**config.mk**
```make
export PLATFORM = asap7
export DESIGN_NAME = mem_arbiter
export DESIGN_NICKNAME = d
export VERILOG_FILES = /design/src/rtl/rv32i_pkg.sv /design/src/rtl/mem_arbiter.sv
export SDC_FILE = /design/constraint.sdc
export NUM_CORES = 1
export LEC_CHECK = 0
export CORE_AREA = 1.5 1.5 12.6 12.8
export CORNER = WC
export DETAILED_ROUTE_END_ITERATION = 8
export DIE_AREA = 0 0 14.1 14.3
export DONT_BUFFER_PORTS = 1
export HOLD_SLACK_MARGIN = 12.0
export PLACE_DENSITY_LB_ADDON = 0.3
export SLEW_MARGIN = 20
export SYNTH_ARGS = -nofsm -noshare
export SYNTH_HDL_FRONTEND = slang
export SYNTH_SLANG_ARGS = --single-unit
export TNS_END_PERCENT = 5
```
**constraint.sdc**
```tcl
# times in ps, capacitances in fF
create_clock -name clk -period 460 [get_ports clk]
set_clock_uncertainty 15 [all_clocks]
set_input_delay 115 -clock clk [delete_from_list [all_inputs] [get_ports clk]]
set_output_delay 115 -clock clk [all_outputs]
set_load 0.5 [all_outputs]
```
**src/rtl/rv32i_pkg.sv**
```systemverilog
// Shared constants for the rv32i core: memory-arbiter state encodings,
// arbiter defaults and the base opcode map used by the decode stage.
package rv32i_pkg;

    // Memory arbiter state encodings
    localparam logic [1:0] ARB_IDLE   = 2'd0;
    localparam logic [1:0] ARB_BUSY_I = 2'd1;
    localparam logic [1:0] ARB_BUSY_D = 2'd2;

    // Consecutive data grants tolerated while a fetch is waiting
    localparam int STARVE_MAX_DEF = 4;

    // RV32I base opcodes (inst[6:0])
    localparam logic [6:0] OPC_LOAD   = 7'b0000011;
    localparam logic [6:0] OPC_STORE  = 7'b0100011;
    localparam logic [6:0] OPC_BRANCH = 7'b1100011;
    localparam logic [6:0] OPC_JAL    = 7'b1101111;
    localparam logic [6:0] OPC_JALR   = 7'b1100111;
    localparam logic [6:0] OPC_OP_IMM = 7'b0010011;
    localparam logic [6:0] OPC_OP     = 7'b0110011;
    localparam logic [6:0] OPC_LUI    = 7'b0110111;
    localparam logic [6:0] OPC_AUIPC  = 7'b0010111;
    localparam logic [6:0] OPC_SYSTEM = 7'b1110011;

    // True for opcodes that need the data port
    function automatic logic is_mem_op(input logic [6:0] opc);
        return (opc == OPC_LOAD) || (opc == OPC_STORE);
    endfunction

endpackage

```
**src/rtl/mem_arbiter.sv**
```systemverilog
// Arbitrates the instruction-fetch and data ports onto one unified memory
// port. Data has priority; a waiting fetch is guaranteed a slot after
// STARVE_MAX consecutive data grants. One access is in flight at a time.
//
// state      | meaning
// -----------+----------------------------------------------------------
// ARB_IDLE   | no access in flight; arbitration happens here
// ARB_BUSY_I | fetch access issued, waiting for mem_ready
// ARB_BUSY_D | data access issued, waiting for mem_ready
module mem_arbiter
    import rv32i_pkg::*;
#(
    parameter int ADDR_W     = 32,
    parameter int DATA_W     = 32,
    parameter int STARVE_MAX = STARVE_MAX_DEF
) (
    input  logic              clk,
    input  logic              reset,
    input  logic              if_req,
    input  logic [ADDR_W-1:0] if_addr,
    input  logic              if_flush,
    output logic              if_ack,
    output logic [DATA_W-1:0] if_rdata,
    input  logic              d_req,
    input  logic              d_we,
    input  logic [ADDR_W-1:0] d_addr,
    input  logic [DATA_W-1:0] d_wdata,
    input  logic [3:0]        d_wmask,
    output logic              d_ack,
    output logic [DATA_W-1:0] d_rdata,
    output logic              mem_req,
    output logic              mem_we,
    output logic [ADDR_W-1:0] mem_addr,
    output logic [DATA_W-1:0] mem_wdata,
    output logic [3:0]        mem_wmask,
    input  logic              mem_ready,
    input  logic [DATA_W-1:0] mem_rdata,
    output logic              stall_if,
    output logic              stall_mem
);

    localparam int CNT_W = (STARVE_MAX > 0) ? $clog2(STARVE_MAX + 1) : 1;
    localparam logic [CNT_W-1:0] STARVE_LIM = CNT_W'(STARVE_MAX);

    logic [1:0]       state;
    logic [CNT_W-1:0] starve_cnt;
    logic             discard;
    logic             in_idle;
    logic             fetch_win;
    logic             data_win;

    assign in_idle   = (state == ARB_IDLE);
    assign fetch_win = in_idle & if_req & ~if_flush & ((starve_cnt == STARVE_LIM) | ~d_req);
    assign data_win  = in_idle & d_req & ~fetch_win;

    // A flush arriving in the completion cycle also cancels that fetch
    assign if_ack    = reset & (state == ARB_BUSY_I) & mem_ready & ~discard & ~if_flush;
    assign d_ack     = reset & (state == ARB_BUSY_D) & mem_ready;
    assign if_rdata  = mem_rdata;
    assign d_rdata   = mem_rdata;
    assign stall_if  = reset & if_req & ~if_ack;
    assign stall_mem = reset & d_req & ~d_ack;

    // Arbitration FSM and fetch-discard flag
    always_ff @(posedge clk) begin
        if (!reset) begin
            state   <= ARB_IDLE;
            discard <= 1'b0;
        end else begin
            case (state)
                ARB_IDLE: begin
                    if (fetch_win)
                        state <= ARB_BUSY_I;
                    else if (data_win)
                        state <= ARB_BUSY_D;
                end
                ARB_BUSY_I: begin
                    if (mem_ready) begin
                        state   <= ARB_IDLE;
                        discard <= 1'b0;
                    end else if (if_flush) begin
                        discard <= 1'b1;
                    end
                end
                ARB_BUSY_D: begin
                    if (mem_ready)
                        state <= ARB_IDLE;
                end
                default: begin
                    state   <= ARB_IDLE;
                    discard <= 1'b0;
                end
            endcase
        end
    end

    // Starvation counter: data grants taken while a fetch is waiting
    always_ff @(posedge clk) begin
        if (!reset) begin
            starve_cnt <= '0;
        end else if (fetch_win) begin
            starve_cnt <= '0;
        end else if (data_win & if_req) begin
            if (starve_cnt != STARVE_LIM)
                starve_cnt <= starve_cnt + 1'b1;
        end else if (in_idle & ~if_req) begin
            starve_cnt <= '0;
        end
    end

    // Memory command register: loaded on grant, held until mem_ready
    always_ff @(posedge clk) begin
        if (!reset) begin
            mem_req   <= 1'b0;
            mem_we    <= 1'b0;
            mem_addr  <= '0;
            mem_wdata <= '0;
            mem_wmask <= 4'b0000;
        end else if (fetch_win) begin
            mem_req   <= 1'b1;
            mem_we    <= 1'b0;
            mem_addr  <= if_addr;
            mem_wdata <= '0;
            mem_wmask <= 4'b0000;
        end else if (data_win) begin
            mem_req   <= 1'b1;
            mem_we    <= d_we;
            mem_addr  <= d_addr;
            mem_wdata <= d_wdata;
            mem_wmask <= d_we ? d_wmask : 4'b0000;
        end else if (~in_idle & mem_ready) begin
            mem_req   <= 1'b0;
        end
    end

endmodule

```
==> key figures, run 1 <==
Placed design
  • Cell total after placement: 506
  • Half-perimeter wire length after placement: 1009 µm
  • Pre-CTS WS: 36.89 ps
  • Port bufs: 0
  • RePlAce Congestion: 0.5430
  • DP Area: 54.89 µm²

Routing
  • Routed Antenna Nets: 0
  • First-pass DRT Iterations: 5
  • # DRC: 0
  • Via count: 4190
  • Mean routed wirelength per cell: 2.646 µm
  • Drt total wl: 1389 µm
  • Initial DRC Count: 124
  • Post-detailed-route via-to-cell ratio: 7.981

Floorplanning
  • Die area: 201.6 µm²
  • Die Y: 14.30 µm
  • IO Count: 277
  • Core ar.: 122.5 µm²
  • Starting Density: 53.88%
  • Rows: 41
  • Die width: 14.10 µm

Global routing
  • Congestion Overflow GR: 0
  • Pin count of the biggest net entering global routing: 41
  • Vias in the first global route: 3645
  • Tot GR Track Use: 7.837%
  • First-pass GRT wire length: 2004 µm

Timing
  • RSZ-0062 raised after global routing: yes
  • Max-slew violations: 0
  • Setup slack after layout: 4.799 ps
  • Rel. slew slack: 46.09%
  • Setup TNS Final: 0 ps
  • Final period util: 98.96%
  • Fin. Hold Viols: 0
  • Setup Viol. Count Final: 0
  • Tightest Pin Transition: 172.5 ps
  • Fin crit period: 455.2 ps
  • Max frequency: 2.197 GHz

Layout
  • Fin area: 56.92 µm²
  • ANT cells: 0
  • Reg area: 22.18 µm²
  • Non-filler cells, final: 525
  • Area grow syn2layout: -13.80%
  • Layout filler cell count: 637
  • Ratio of cells with drive above 1 in the final layout: 34.76%
  • Fin nets: 578
  • Multi-input gate area: 25.66 µm²

Synth
  • Total number of yosys warnings: 1
  • Post-synth top area cell: DFFHQNx1
  • Gate Count Post-Synth: 580
  • Post-synth net total: 719
  • Synth area leaders: DFFHQNx1 34%, BUFx2 13%, OA211x2 12%
  • Synth unique cells: 24
  • Mapped Area: 66.03 µm²
  • Prevailing post-synth register cell: DFFHQNx1
  • Count leader, synth: BUFx2
  • Asr flop ratio synth: 0%
  • Yosys reg bits: 76
  • Synth cell count leaders: 121 x BUFx2, 80 x INVx1, 76 x DFFHQNx1, 68 x OR3x1, 67 x OA211x2
  • Top cell type's share of synthesized area: 33.56%
  • Avg Cell Area, Syn: 0.1139 µm²
  • Post-synthesis sequential area ratio: 33.56%

Clocking
  • TritonCTS Buffers: 9
  • Worst-Skew Late Latency: 93 ps
  • CTS Root Cell: BUFx4
  • Register clock-pin slew on the reported worst setup and hold paths: 39 ps
  • Longest Clk Path Bufs: 2
  • H-tree depth: 3
  • CTS tree: done
  • CTS Sinks: 76

Setup path
  • CP startpoint kind: flop
  • Max stage delay on crit path: 101 ps
  • CP max FO: 2
  • Reg2reg end: mem_addr[0]
  • CP endpoint kind: output port
  • CP required: 330 ps
  • Reg-to-reg startpoint: state[1]
  • Chain of cells forming the critical path: INVx2 -> AND4x1 -> AND3x2 -> NOR2x1
  • R2R depth: 6
  • Crit path kind: reg2out
  • Slowest CP cell: DFFHQNx2
  • FF-to-FF setup slack: 15 ps
  • CP arrival: 325 ps

Power and ir drop
  • Pleak: 633.1 nW
  • Max IR drop VDD: 0.003338 V
  • Total power draw: 359.8 µW
  • PD cells: 6321 mW/mm²

Run
  • Maxcap violations: 0

Hold path
  • HP Start: d_wdata[2]
  • Min-Delay Endpoint: mem_wdata[2]
  • Hold depth: 1
  • HP Class: in2reg

Status
  • Status: complete, no violations
==> timing repair <==
| item | 4_1_cts | 5_1_grt |
|---|---|---|
| resized for setup | 4 | 1 |
| setup buffers | 2 | 1 |
| hold buffers | 1 | 0 |
| pin swaps | 1 | 0 |
| endpoints found under the setup margin | 3 | 2 |
| hold endpoints to repair | 4 | 0 |
==> power by group <==
| group | leakage [nW] | switching (mW) | internal, mW |
|---|---|---|---|
| registers | 214 | 0.00474 | 0.177 |
| logic | 390 | 0.0386 | 0.0394 |
| clock network | 28.4 | 0.0528 | 0.0470 |
==> critical path, delay by kind of cell (launching register included) <==
kind / cells / cell delay, ps
buffers and inverters: 1 / 19
flip-flops: 1 / 101
AND/OR/NAND/NOR: 3 / 113
==> kinds of logic after synthesis <==
kind of cell / synth area share (%)
buffers and inverters: 27.62
AOI/OAI and AO/OA: 26.08
and+or+nand+nor: 12.74
DFF: 33.56
==> worst max-delay path by stage <==
stage / start / endpoint / slack, ps
2_1_floorplan: d_req / mem_addr[10] / 12
3_3_place_gp: state[0] / mem_addr[7] / 44
3_5_place_dp: state[0] / mem_wmask[1] / 37
4_1_cts: state[0] / stall_if / -1
5_1_grt: state[0] / stall_if / -11
6_report: state[0] / stall_if / 5
==> cell type report <==
type / count / share of cell area, %
Clock buffer: 12 / 2.536
Clock inverter: 3 / 0.3842
Inverter: 80 / 6.173
Multi-Input combinational cell: 254 / 45.08
Sequential cell: 76 / 38.96
Tap cell: 82 / 4.201
Timing Repair Buffer: 18 / 2.664
==> metrics by stage <==
step           hold slack [ps]  util (%)
6_report                 26.64     46.45
5_1_grt                  18.86     46.45
4_1_cts                  23.94     46.38
3_5_place_dp             81.88     44.79
3_3_place_gp             82.96     44.79
2_1_floorplan            77.38         -
==> layer usage <==
metal | GRT usage (%) | wire length (µm) | up-vias
M3 | 11.71 | 503 | 345
M1 | - | - | 1520
M5 | 4.495 | 131 | 42
M4 | 6.566 | 271 | 153
M7 | 0 | 0 | -
M2 | 16.57 | 477 | 2130
M6 | 0.4673 | 5 | 0
==> layout by cell type, fill, tap and decap left out, drive strengths merged <==
cell type / netlist / layout
INV: 80 / 83
DFFHQN: 76 / 76
OR3: 68 / 68
OA211: 67 / 67
AO21: 38 / 38
OA21: 37 / 37
BUF: 170 / 30
OAI21: 7 / 7
AND2: 6 / 6
AOI21: 6 / 6
NOR2: 5 / 5
NAND2: 5 / 5
AND3: 5 / 5
OR2: 3 / 3
OA31: 2 / 2
AND4: 2 / 2
AO32: 1 / 1
AO31: 1 / 1
OR4: 1 / 1
==> flip-flops by register name, summed over array words and instances, names as in the netlist <==
register    cells
discard         1
mem_wdata      32
state           2
mem_addr       32
mem_wmask       4
mem_we          1
starve_cnt      3
mem_req         1
Note: power is estimated with default switching activity, not from simulation.
==> run 2, diff against run 1 <==
==> constraint.sdc (replaced) <==
# times in ps, capacitances in fF
create_clock -name clk -period 460 [get_ports clk]
set_clock_uncertainty 15 [all_clocks]
set_input_delay 92 -clock clk [delete_from_list [all_inputs] [get_ports clk]]
set_output_delay 92 -clock clk [all_outputs]
set_load 0.5 [all_outputs]
==> run 2 against run 1 <==
  * Combinational power up 2%
  * Clock power barely moved
  * Sequential cell count unchanged
  * Clock-buffer cell count is the same
  * Critical endpoint is now mem_addr[0]
  * Worst hold slack worse by 7.3 ps
  * Cell count rose by 2.1%
==> key figures, run 2 (same netlist as run 1, synthesis figures left out) <==
Routing
  • Mean routed wirelength per cell: 2.610 µm
  • Drt total wl: 1399 µm
  • # DRC: 0
  • Post-detailed-route via-to-cell ratio: 7.996
  • Routed Antenna Nets: 0
  • Initial DRC Count: 131
  • Via count: 4286
  • First-pass DRT Iterations: 4

Setup path
  • CP endpoint kind: flop
  • Reg-to-reg startpoint: state[1]
  • CP required: 533 ps
  • CP startpoint kind: flop
  • CP max FO: 40
  • R2R depth: 6
  • CP arrival: 519 ps
  • Crit path kind: reg2reg
  • FF-to-FF setup slack: 14 ps
  • Reg2reg end: mem_addr[0]

Power and ir drop
  • Clk pwr share: 27.7%
  • Internal: 263.9 µW
  • PD cells: 6264 mW/mm²
  • Max IR drop VDD: 0.003341 V
  • Pleak: 642.2 nW
  • P_sw: 96.81 µW
  • Comb power frac: 22.1%
  • Sequential power share: 50.2%
  • Sw Share: 26.79%

Timing
  • Max frequency: 2.243 GHz
  • Setup slack after layout: 14.08 ps
  • Setup TNS Final: 0 ps
  • Final period util: 96.94%
  • Fin Hold WS: 19.30 ps
  • Setup Viol. Count Final: 0
  • Rel. slew slack: 45.62%
  • RSZ-0062 raised after global routing: no
  • Tightest Pin Transition: 174.0 ps
  • Max-slew violations: 0
  • Fin. Hold Viols: 0
  • Fin crit period: 445.9 ps

Floorplanning
  • Die Y: 14.30 µm
  • IO Count: 277
  • Rows: 41
  • Core ar.: 122.5 µm²
  • Die area: 201.6 µm²
  • Starting Density: 53.88%
  • Die width: 14.10 µm

Placed design
  • RePlAce Congestion: 0.5430
  • Pre-CTS WS: 36.89 ps
  • Port bufs: 0
  • Half-perimeter wire length after placement: 1009 µm

Layout
  • Commonest non-fill, non-tap cell in the layout: INVx1
  • Ratio of cells with drive above 1 in the final layout: 35.90%
  • Area grow syn2layout: -12.63%
  • Fin nets: 589
  • ANT cells: 0
  • Biggest regs: mem_addr: 32 flops, mem_wdata: 32 flops, mem_wmask: 4 flops
  • Commonest cells after routing, fill and taps aside: 80 x INVx1, 75 x DFFHQNx1, 68 x OR3x1

Clocking
  • H-tree depth: 3
  • Worst-Skew Late Latency: 93 ps
  • CTS Sinks: 76
  • CTS Root Cell: BUFx4
  • TritonCTS Buffers: 9
  • Longest Clk Path Bufs: 2
  • CTS tree: done
  • Register clock-pin slew on the reported worst setup and hold paths: 39 ps

Hold path
  • Hold depth: 3
  • HP Class: in2reg
  • HP Start: if_req
  • Min-Delay Endpoint: starve_cnt[1]

Global routing
  • First-pass GRT wire length: 2025 µm
  • Tot GR Track Use: 7.899%
  • Congestion Overflow GR: 0
  • Pin count of the biggest net entering global routing: 41
  • Vias in the first global route: 3728

Run
  • Maxcap violations: 0

Status
  • Status: complete, no violations
[run 2: what timing repair did]
action                                 in CTS  in global routing
setup endpoints to repair                   2                  3
pin swaps                                   0                  1
endpoints found under the hold margin      12                  1
hold buffers                               11                  1
resized for setup                           1                  2
setup buffers                               3                  0
[run 2: worst max-delay path: stages (launching register included)]
cell	delay (ps)
DFFHQNx1	103
BUFx2	44
NAND2x2	14
OR3x1	62
BUFx3	74
OR3x1	59
OA211x2	57
[run 2: metal layers]
metal	vias up	wire length (µm)	track usage, %
M1	1542	-	-
M7	-	0	0
M6	0	5	0.4673
M2	2165	482	16.59
M5	42	130	4.495
M3	386	511	12.00
M4	151	268	6.507
[run 2: worst max-delay path by stage]
stage               cells after the start            to  slack, ps      from
finish                                  6   mem_addr[0]         14  state[1]
global route                            4      stall_if          4  state[0]
CTS                                     4      stall_if         10  state[0]
detailed placement                      5  mem_wmask[1]         37  state[0]
global placement                        5   mem_addr[7]         44  state[0]
floorplan                               7  mem_addr[10]         34  state[1]
[run 2: power by group through the flow]
| stage | registers [mW] | logic (mW) | clock network [mW] |
|---|---|---|---|
| detailed placement | 0.188 | 0.0774 | 0 |
| CTS | 0.182 | 0.0801 | 0.101 |
| finish | 0.182 | 0.0797 | 0.100 |
| global route | 0.182 | 0.0841 | 0.106 |
| global placement | 0.188 | 0.0768 | 0 |
| floorplan | 0.187 | 0.104 | 0 |
[run 2: metrics by stage]
| step | std cells | util (%) | power, mW | cell area [µm²] |
|---|---|---|---|---|
| finish | 536 | 47.08 | 0.3614 | 57.69 |
| global route | 536 | 47.08 | 0.3725 | 57.69 |
| CTS | 535 | 47.00 | 0.3629 | 57.59 |
| detailed placement | 506 | 44.79 | 0.2653 | 54.89 |
| global placement | 506 | 44.79 | 0.2646 | 54.89 |
| floorplan | 580 | - | 0.2915 | 66.03 |
[run 2: final cells by class]
type,count,area [µm²]
multi-input cells,254,25.65
clock buffers,12,1.443
clock inverters,3,0.2187
fillers,639,64.85
flip-flops and latches,76,22.18
inverters,80,3.499
well taps,82,2.391
repair buffers,29,2.318
==> run 3, diff against run 2 <==
==> constraint.sdc (replaced) <==
# times in ps, capacitances in fF
create_clock -name clk -period 460 [get_ports clk]
set_clock_uncertainty 15 [all_clocks]
set_input_delay 0 -clock clk [delete_from_list [all_inputs] [get_ports clk]]
set_output_delay 0 -clock clk [all_outputs]
set_load 0.5 [all_outputs]
==> run 3 against run 2 <==
  * Register-to-register slack got worse by 10 ps
  * Largest cell class unchanged
  * Non-clock buffer count is 217 higher
  * Sequential share of layout area fell by 8.3 points
  * Setup slack got worse by 10 ps
  * Clock-buffer cell count is the same
  * Critical path type unchanged
  * Highest routed layer unchanged
  * The run now ends with negative hold slack unresolved
  * Global-route usage is 0.68 points higher
==> key figures, run 3 (same netlist as run 1, synthesis figures left out) <==
Status
  • Status: complete, but fails checks
  • Failing checks: negative hold slack

Setup path
  • CP required: 537 ps
  • Reg2reg end: mem_wdata[11]
  • CP startpoint kind: flop
  • Cell family with most CP delay: compound AO/OA/AOI/OAI gates
  • Chain of cells forming the critical path: AND2x2 -> OA211x2 -> OR2x2 -> BUFx6f -> OA211x2 -> BUFx2
  • Max stage delay on crit path: 127 ps
  • Reg-to-reg startpoint: state[0]
  • R2R depth: 6
  • Slowest CP cell: DFFHQNx2
  • Crit path kind: reg2reg
  • CP endpoint kind: flop
  • Crit path top cell by count: OA211x2
  • CP max FO: 32
  • CP arrival: 533 ps
  • Buffers plus inverters on the worst setup path: 2
  • FF-to-FF setup slack: 4 ps

Timing
  • Max-slew violations: 0
  • Max frequency: 2.192 GHz
  • RSZ-0062 raised after global routing: yes
  • Setup slack after layout: 3.822 ps
  • Setup Viol. Count Final: 0
  • Rel. slew slack: 25.72%
  • Fin crit period: 456.2 ps
  • Fin. Hold Viols: 99
  • Fin Hold WS: -54.77 ps
  • Final period util: 99.17%
  • Tightest Pin Transition: 237.7 ps

Layout
  • Final Core Density: 60.00%
  • Biggest regs: mem_addr: 32 flops, mem_wdata: 32 flops, mem_wmask: 4 flops
  • Commonest non-fill, non-tap cell in the layout: BUFx2
  • Fin nets: 807
  • ANT cells: 0
  • Commonest cells after routing, fill and taps aside: 241 x BUFx2, 80 x INVx1, 75 x DFFHQNx1
  • Ratio of cells with drive above 1 in the final layout: 56.55%
  • Non-filler cells, final: 754
  • Area grow syn2layout: 11.35%

Clocking
  • CTS tree: done
  • TritonCTS Buffers: 9
  • Worst-Skew Late Latency: 93 ps
  • Longest Clk Path Bufs: 2
  • H-tree depth: 3
  • Register clock-pin slew on the reported worst setup and hold paths: 36 ps
  • CTS Root Cell: BUFx4
  • CTS Sinks: 76

Placed design
  • RePlAce Congestion: 0.5422
  • Half-perimeter wire length after placement: 1020 µm
  • Cell total after placement: 506
  • Pre-CTS WS: 41.87 ps
  • Port bufs: 0

Floorplanning
  • Die width: 14.10 µm
  • Core ar.: 122.5 µm²
  • IO Count: 277
  • Starting Density: 53.88%
  • Die area: 201.6 µm²
  • Die Y: 14.30 µm
  • Rows: 41

Hold path
  • Min-Delay Endpoint: mem_addr[0]
  • HP Class: in2reg
  • Hold depth: 2
  • HP Start: if_addr[0]

Routing
  • Post-detailed-route via-to-cell ratio: 7.170
  • Drt total wl: 1710 µm
  • Via count: 5406
  • Initial DRC Count: 133
  • # DRC: 0
  • First-pass DRT Iterations: 4
  • Mean routed wirelength per cell: 2.268 µm
  • Routed Antenna Nets: 0

Global routing
  • Vias in the first global route: 4256
  • Pin count of the biggest net entering global routing: 39
  • Congestion Overflow GR: 0
  • First-pass GRT wire length: 2223 µm
  • Tot GR Track Use: 8.579%

Run
  • Maxcap violations: 0

Power and ir drop
  • Max IR drop VDD: 0.003403 V
  • Pleak: 872.7 nW
  • PD cells: 5338 mW/mm²
run 3: cell count changes in the layout (fill, tap and decap cells not counted):
cell    previous run  this run
INVx3              3         2
BUFx2             23       241
BUFx10             2         1
AND3x1             4         5
INVx5              0         1
BUFx3              4         3
AND3x2             1         0
OA21x2            37        38
BUFx4f             1         2
run 3: worst register-to-register path: stages, from the launching register on:
cell and delay [ps]:
DFFHQNx2 127, AND2x2 61, OA211x2 63, OR2x2 40
BUFx6f 37, OA211x2 83, BUFx2 31
run 3: layout make-up:
cell class	instances	area [µm²]
sequential	76	22.18
tap	82	2.391
timing repair buffer	246	18.17
multi-input combinational	255	25.73
clock inverter	3	0.2479
fill	577	49.02
inverter	80	3.499
clock buffer	12	1.312
run 3: worst max-delay path by stage:
stage | from | to | slack (ps) | cells after the start
floorplan | state[1] | mem_addr[10] | 34 | 7
global placement | state[0] | mem_addr[31] | 46 | 5
detailed placement | state[0] | mem_addr[3] | 42 | 5
CTS | state[0] | mem_wdata[11] | 16 | 5
global route | state[1] | mem_addr[30] | -1 | 6
finish | state[0] | mem_wdata[11] | 4 | 6
run 3: where the power goes:
part           leakage [nW]  switching [mW]  internal (mW)  total [mW]
clock                  25.8          0.0537         0.0419      0.0957
combinational           632          0.0503         0.0638       0.115
sequential              214         0.00529          0.177       0.182
total                   873           0.109          0.282       0.392
run 3: repair_timing:
item | 4_1_cts | 5_1_grt
setup endpoints to repair | 0 | 9
gates resized for setup | 0 | 3
hold buffers | 106 | 126
setup buffers | 0 | 0
endpoints found under the hold margin | 141 | 134
run 3: metal layers:
metal / vias up / global-route usage (%) / wire [µm]
M1: 1980 / - / -
M2: 2704 / 18.80 / 533
M3: 516 / 13.45 / 737
M4: 164 / 5.775 / 294
M5: 42 / 4.791 / 138
M6: 0 / 0.4673 / 5
M7: - / 0 / 0
run 3: per-stage QoR:
| step | cell area, µm² | total power [mW] | setup TNS [ps] | hold WS [ps] |
|---|---|---|---|---|
| 6_report | 73.53 | 0.3925 | 0 | -54.77 |
| 3_5_place_dp | 54.91 | 0.2654 | 0 | -14.98 |
| 2_1_floorplan | 66.03 | 0.2915 | 0 | 4.067 |
| 4_1_cts | 64.20 | 0.3726 | 0 | -64.61 |
| 5_1_grt | 73.53 | 0.4046 | -2.476 | -63.79 |
| 3_3_place_gp | 54.91 | 0.2647 | 0 | -14.98 |
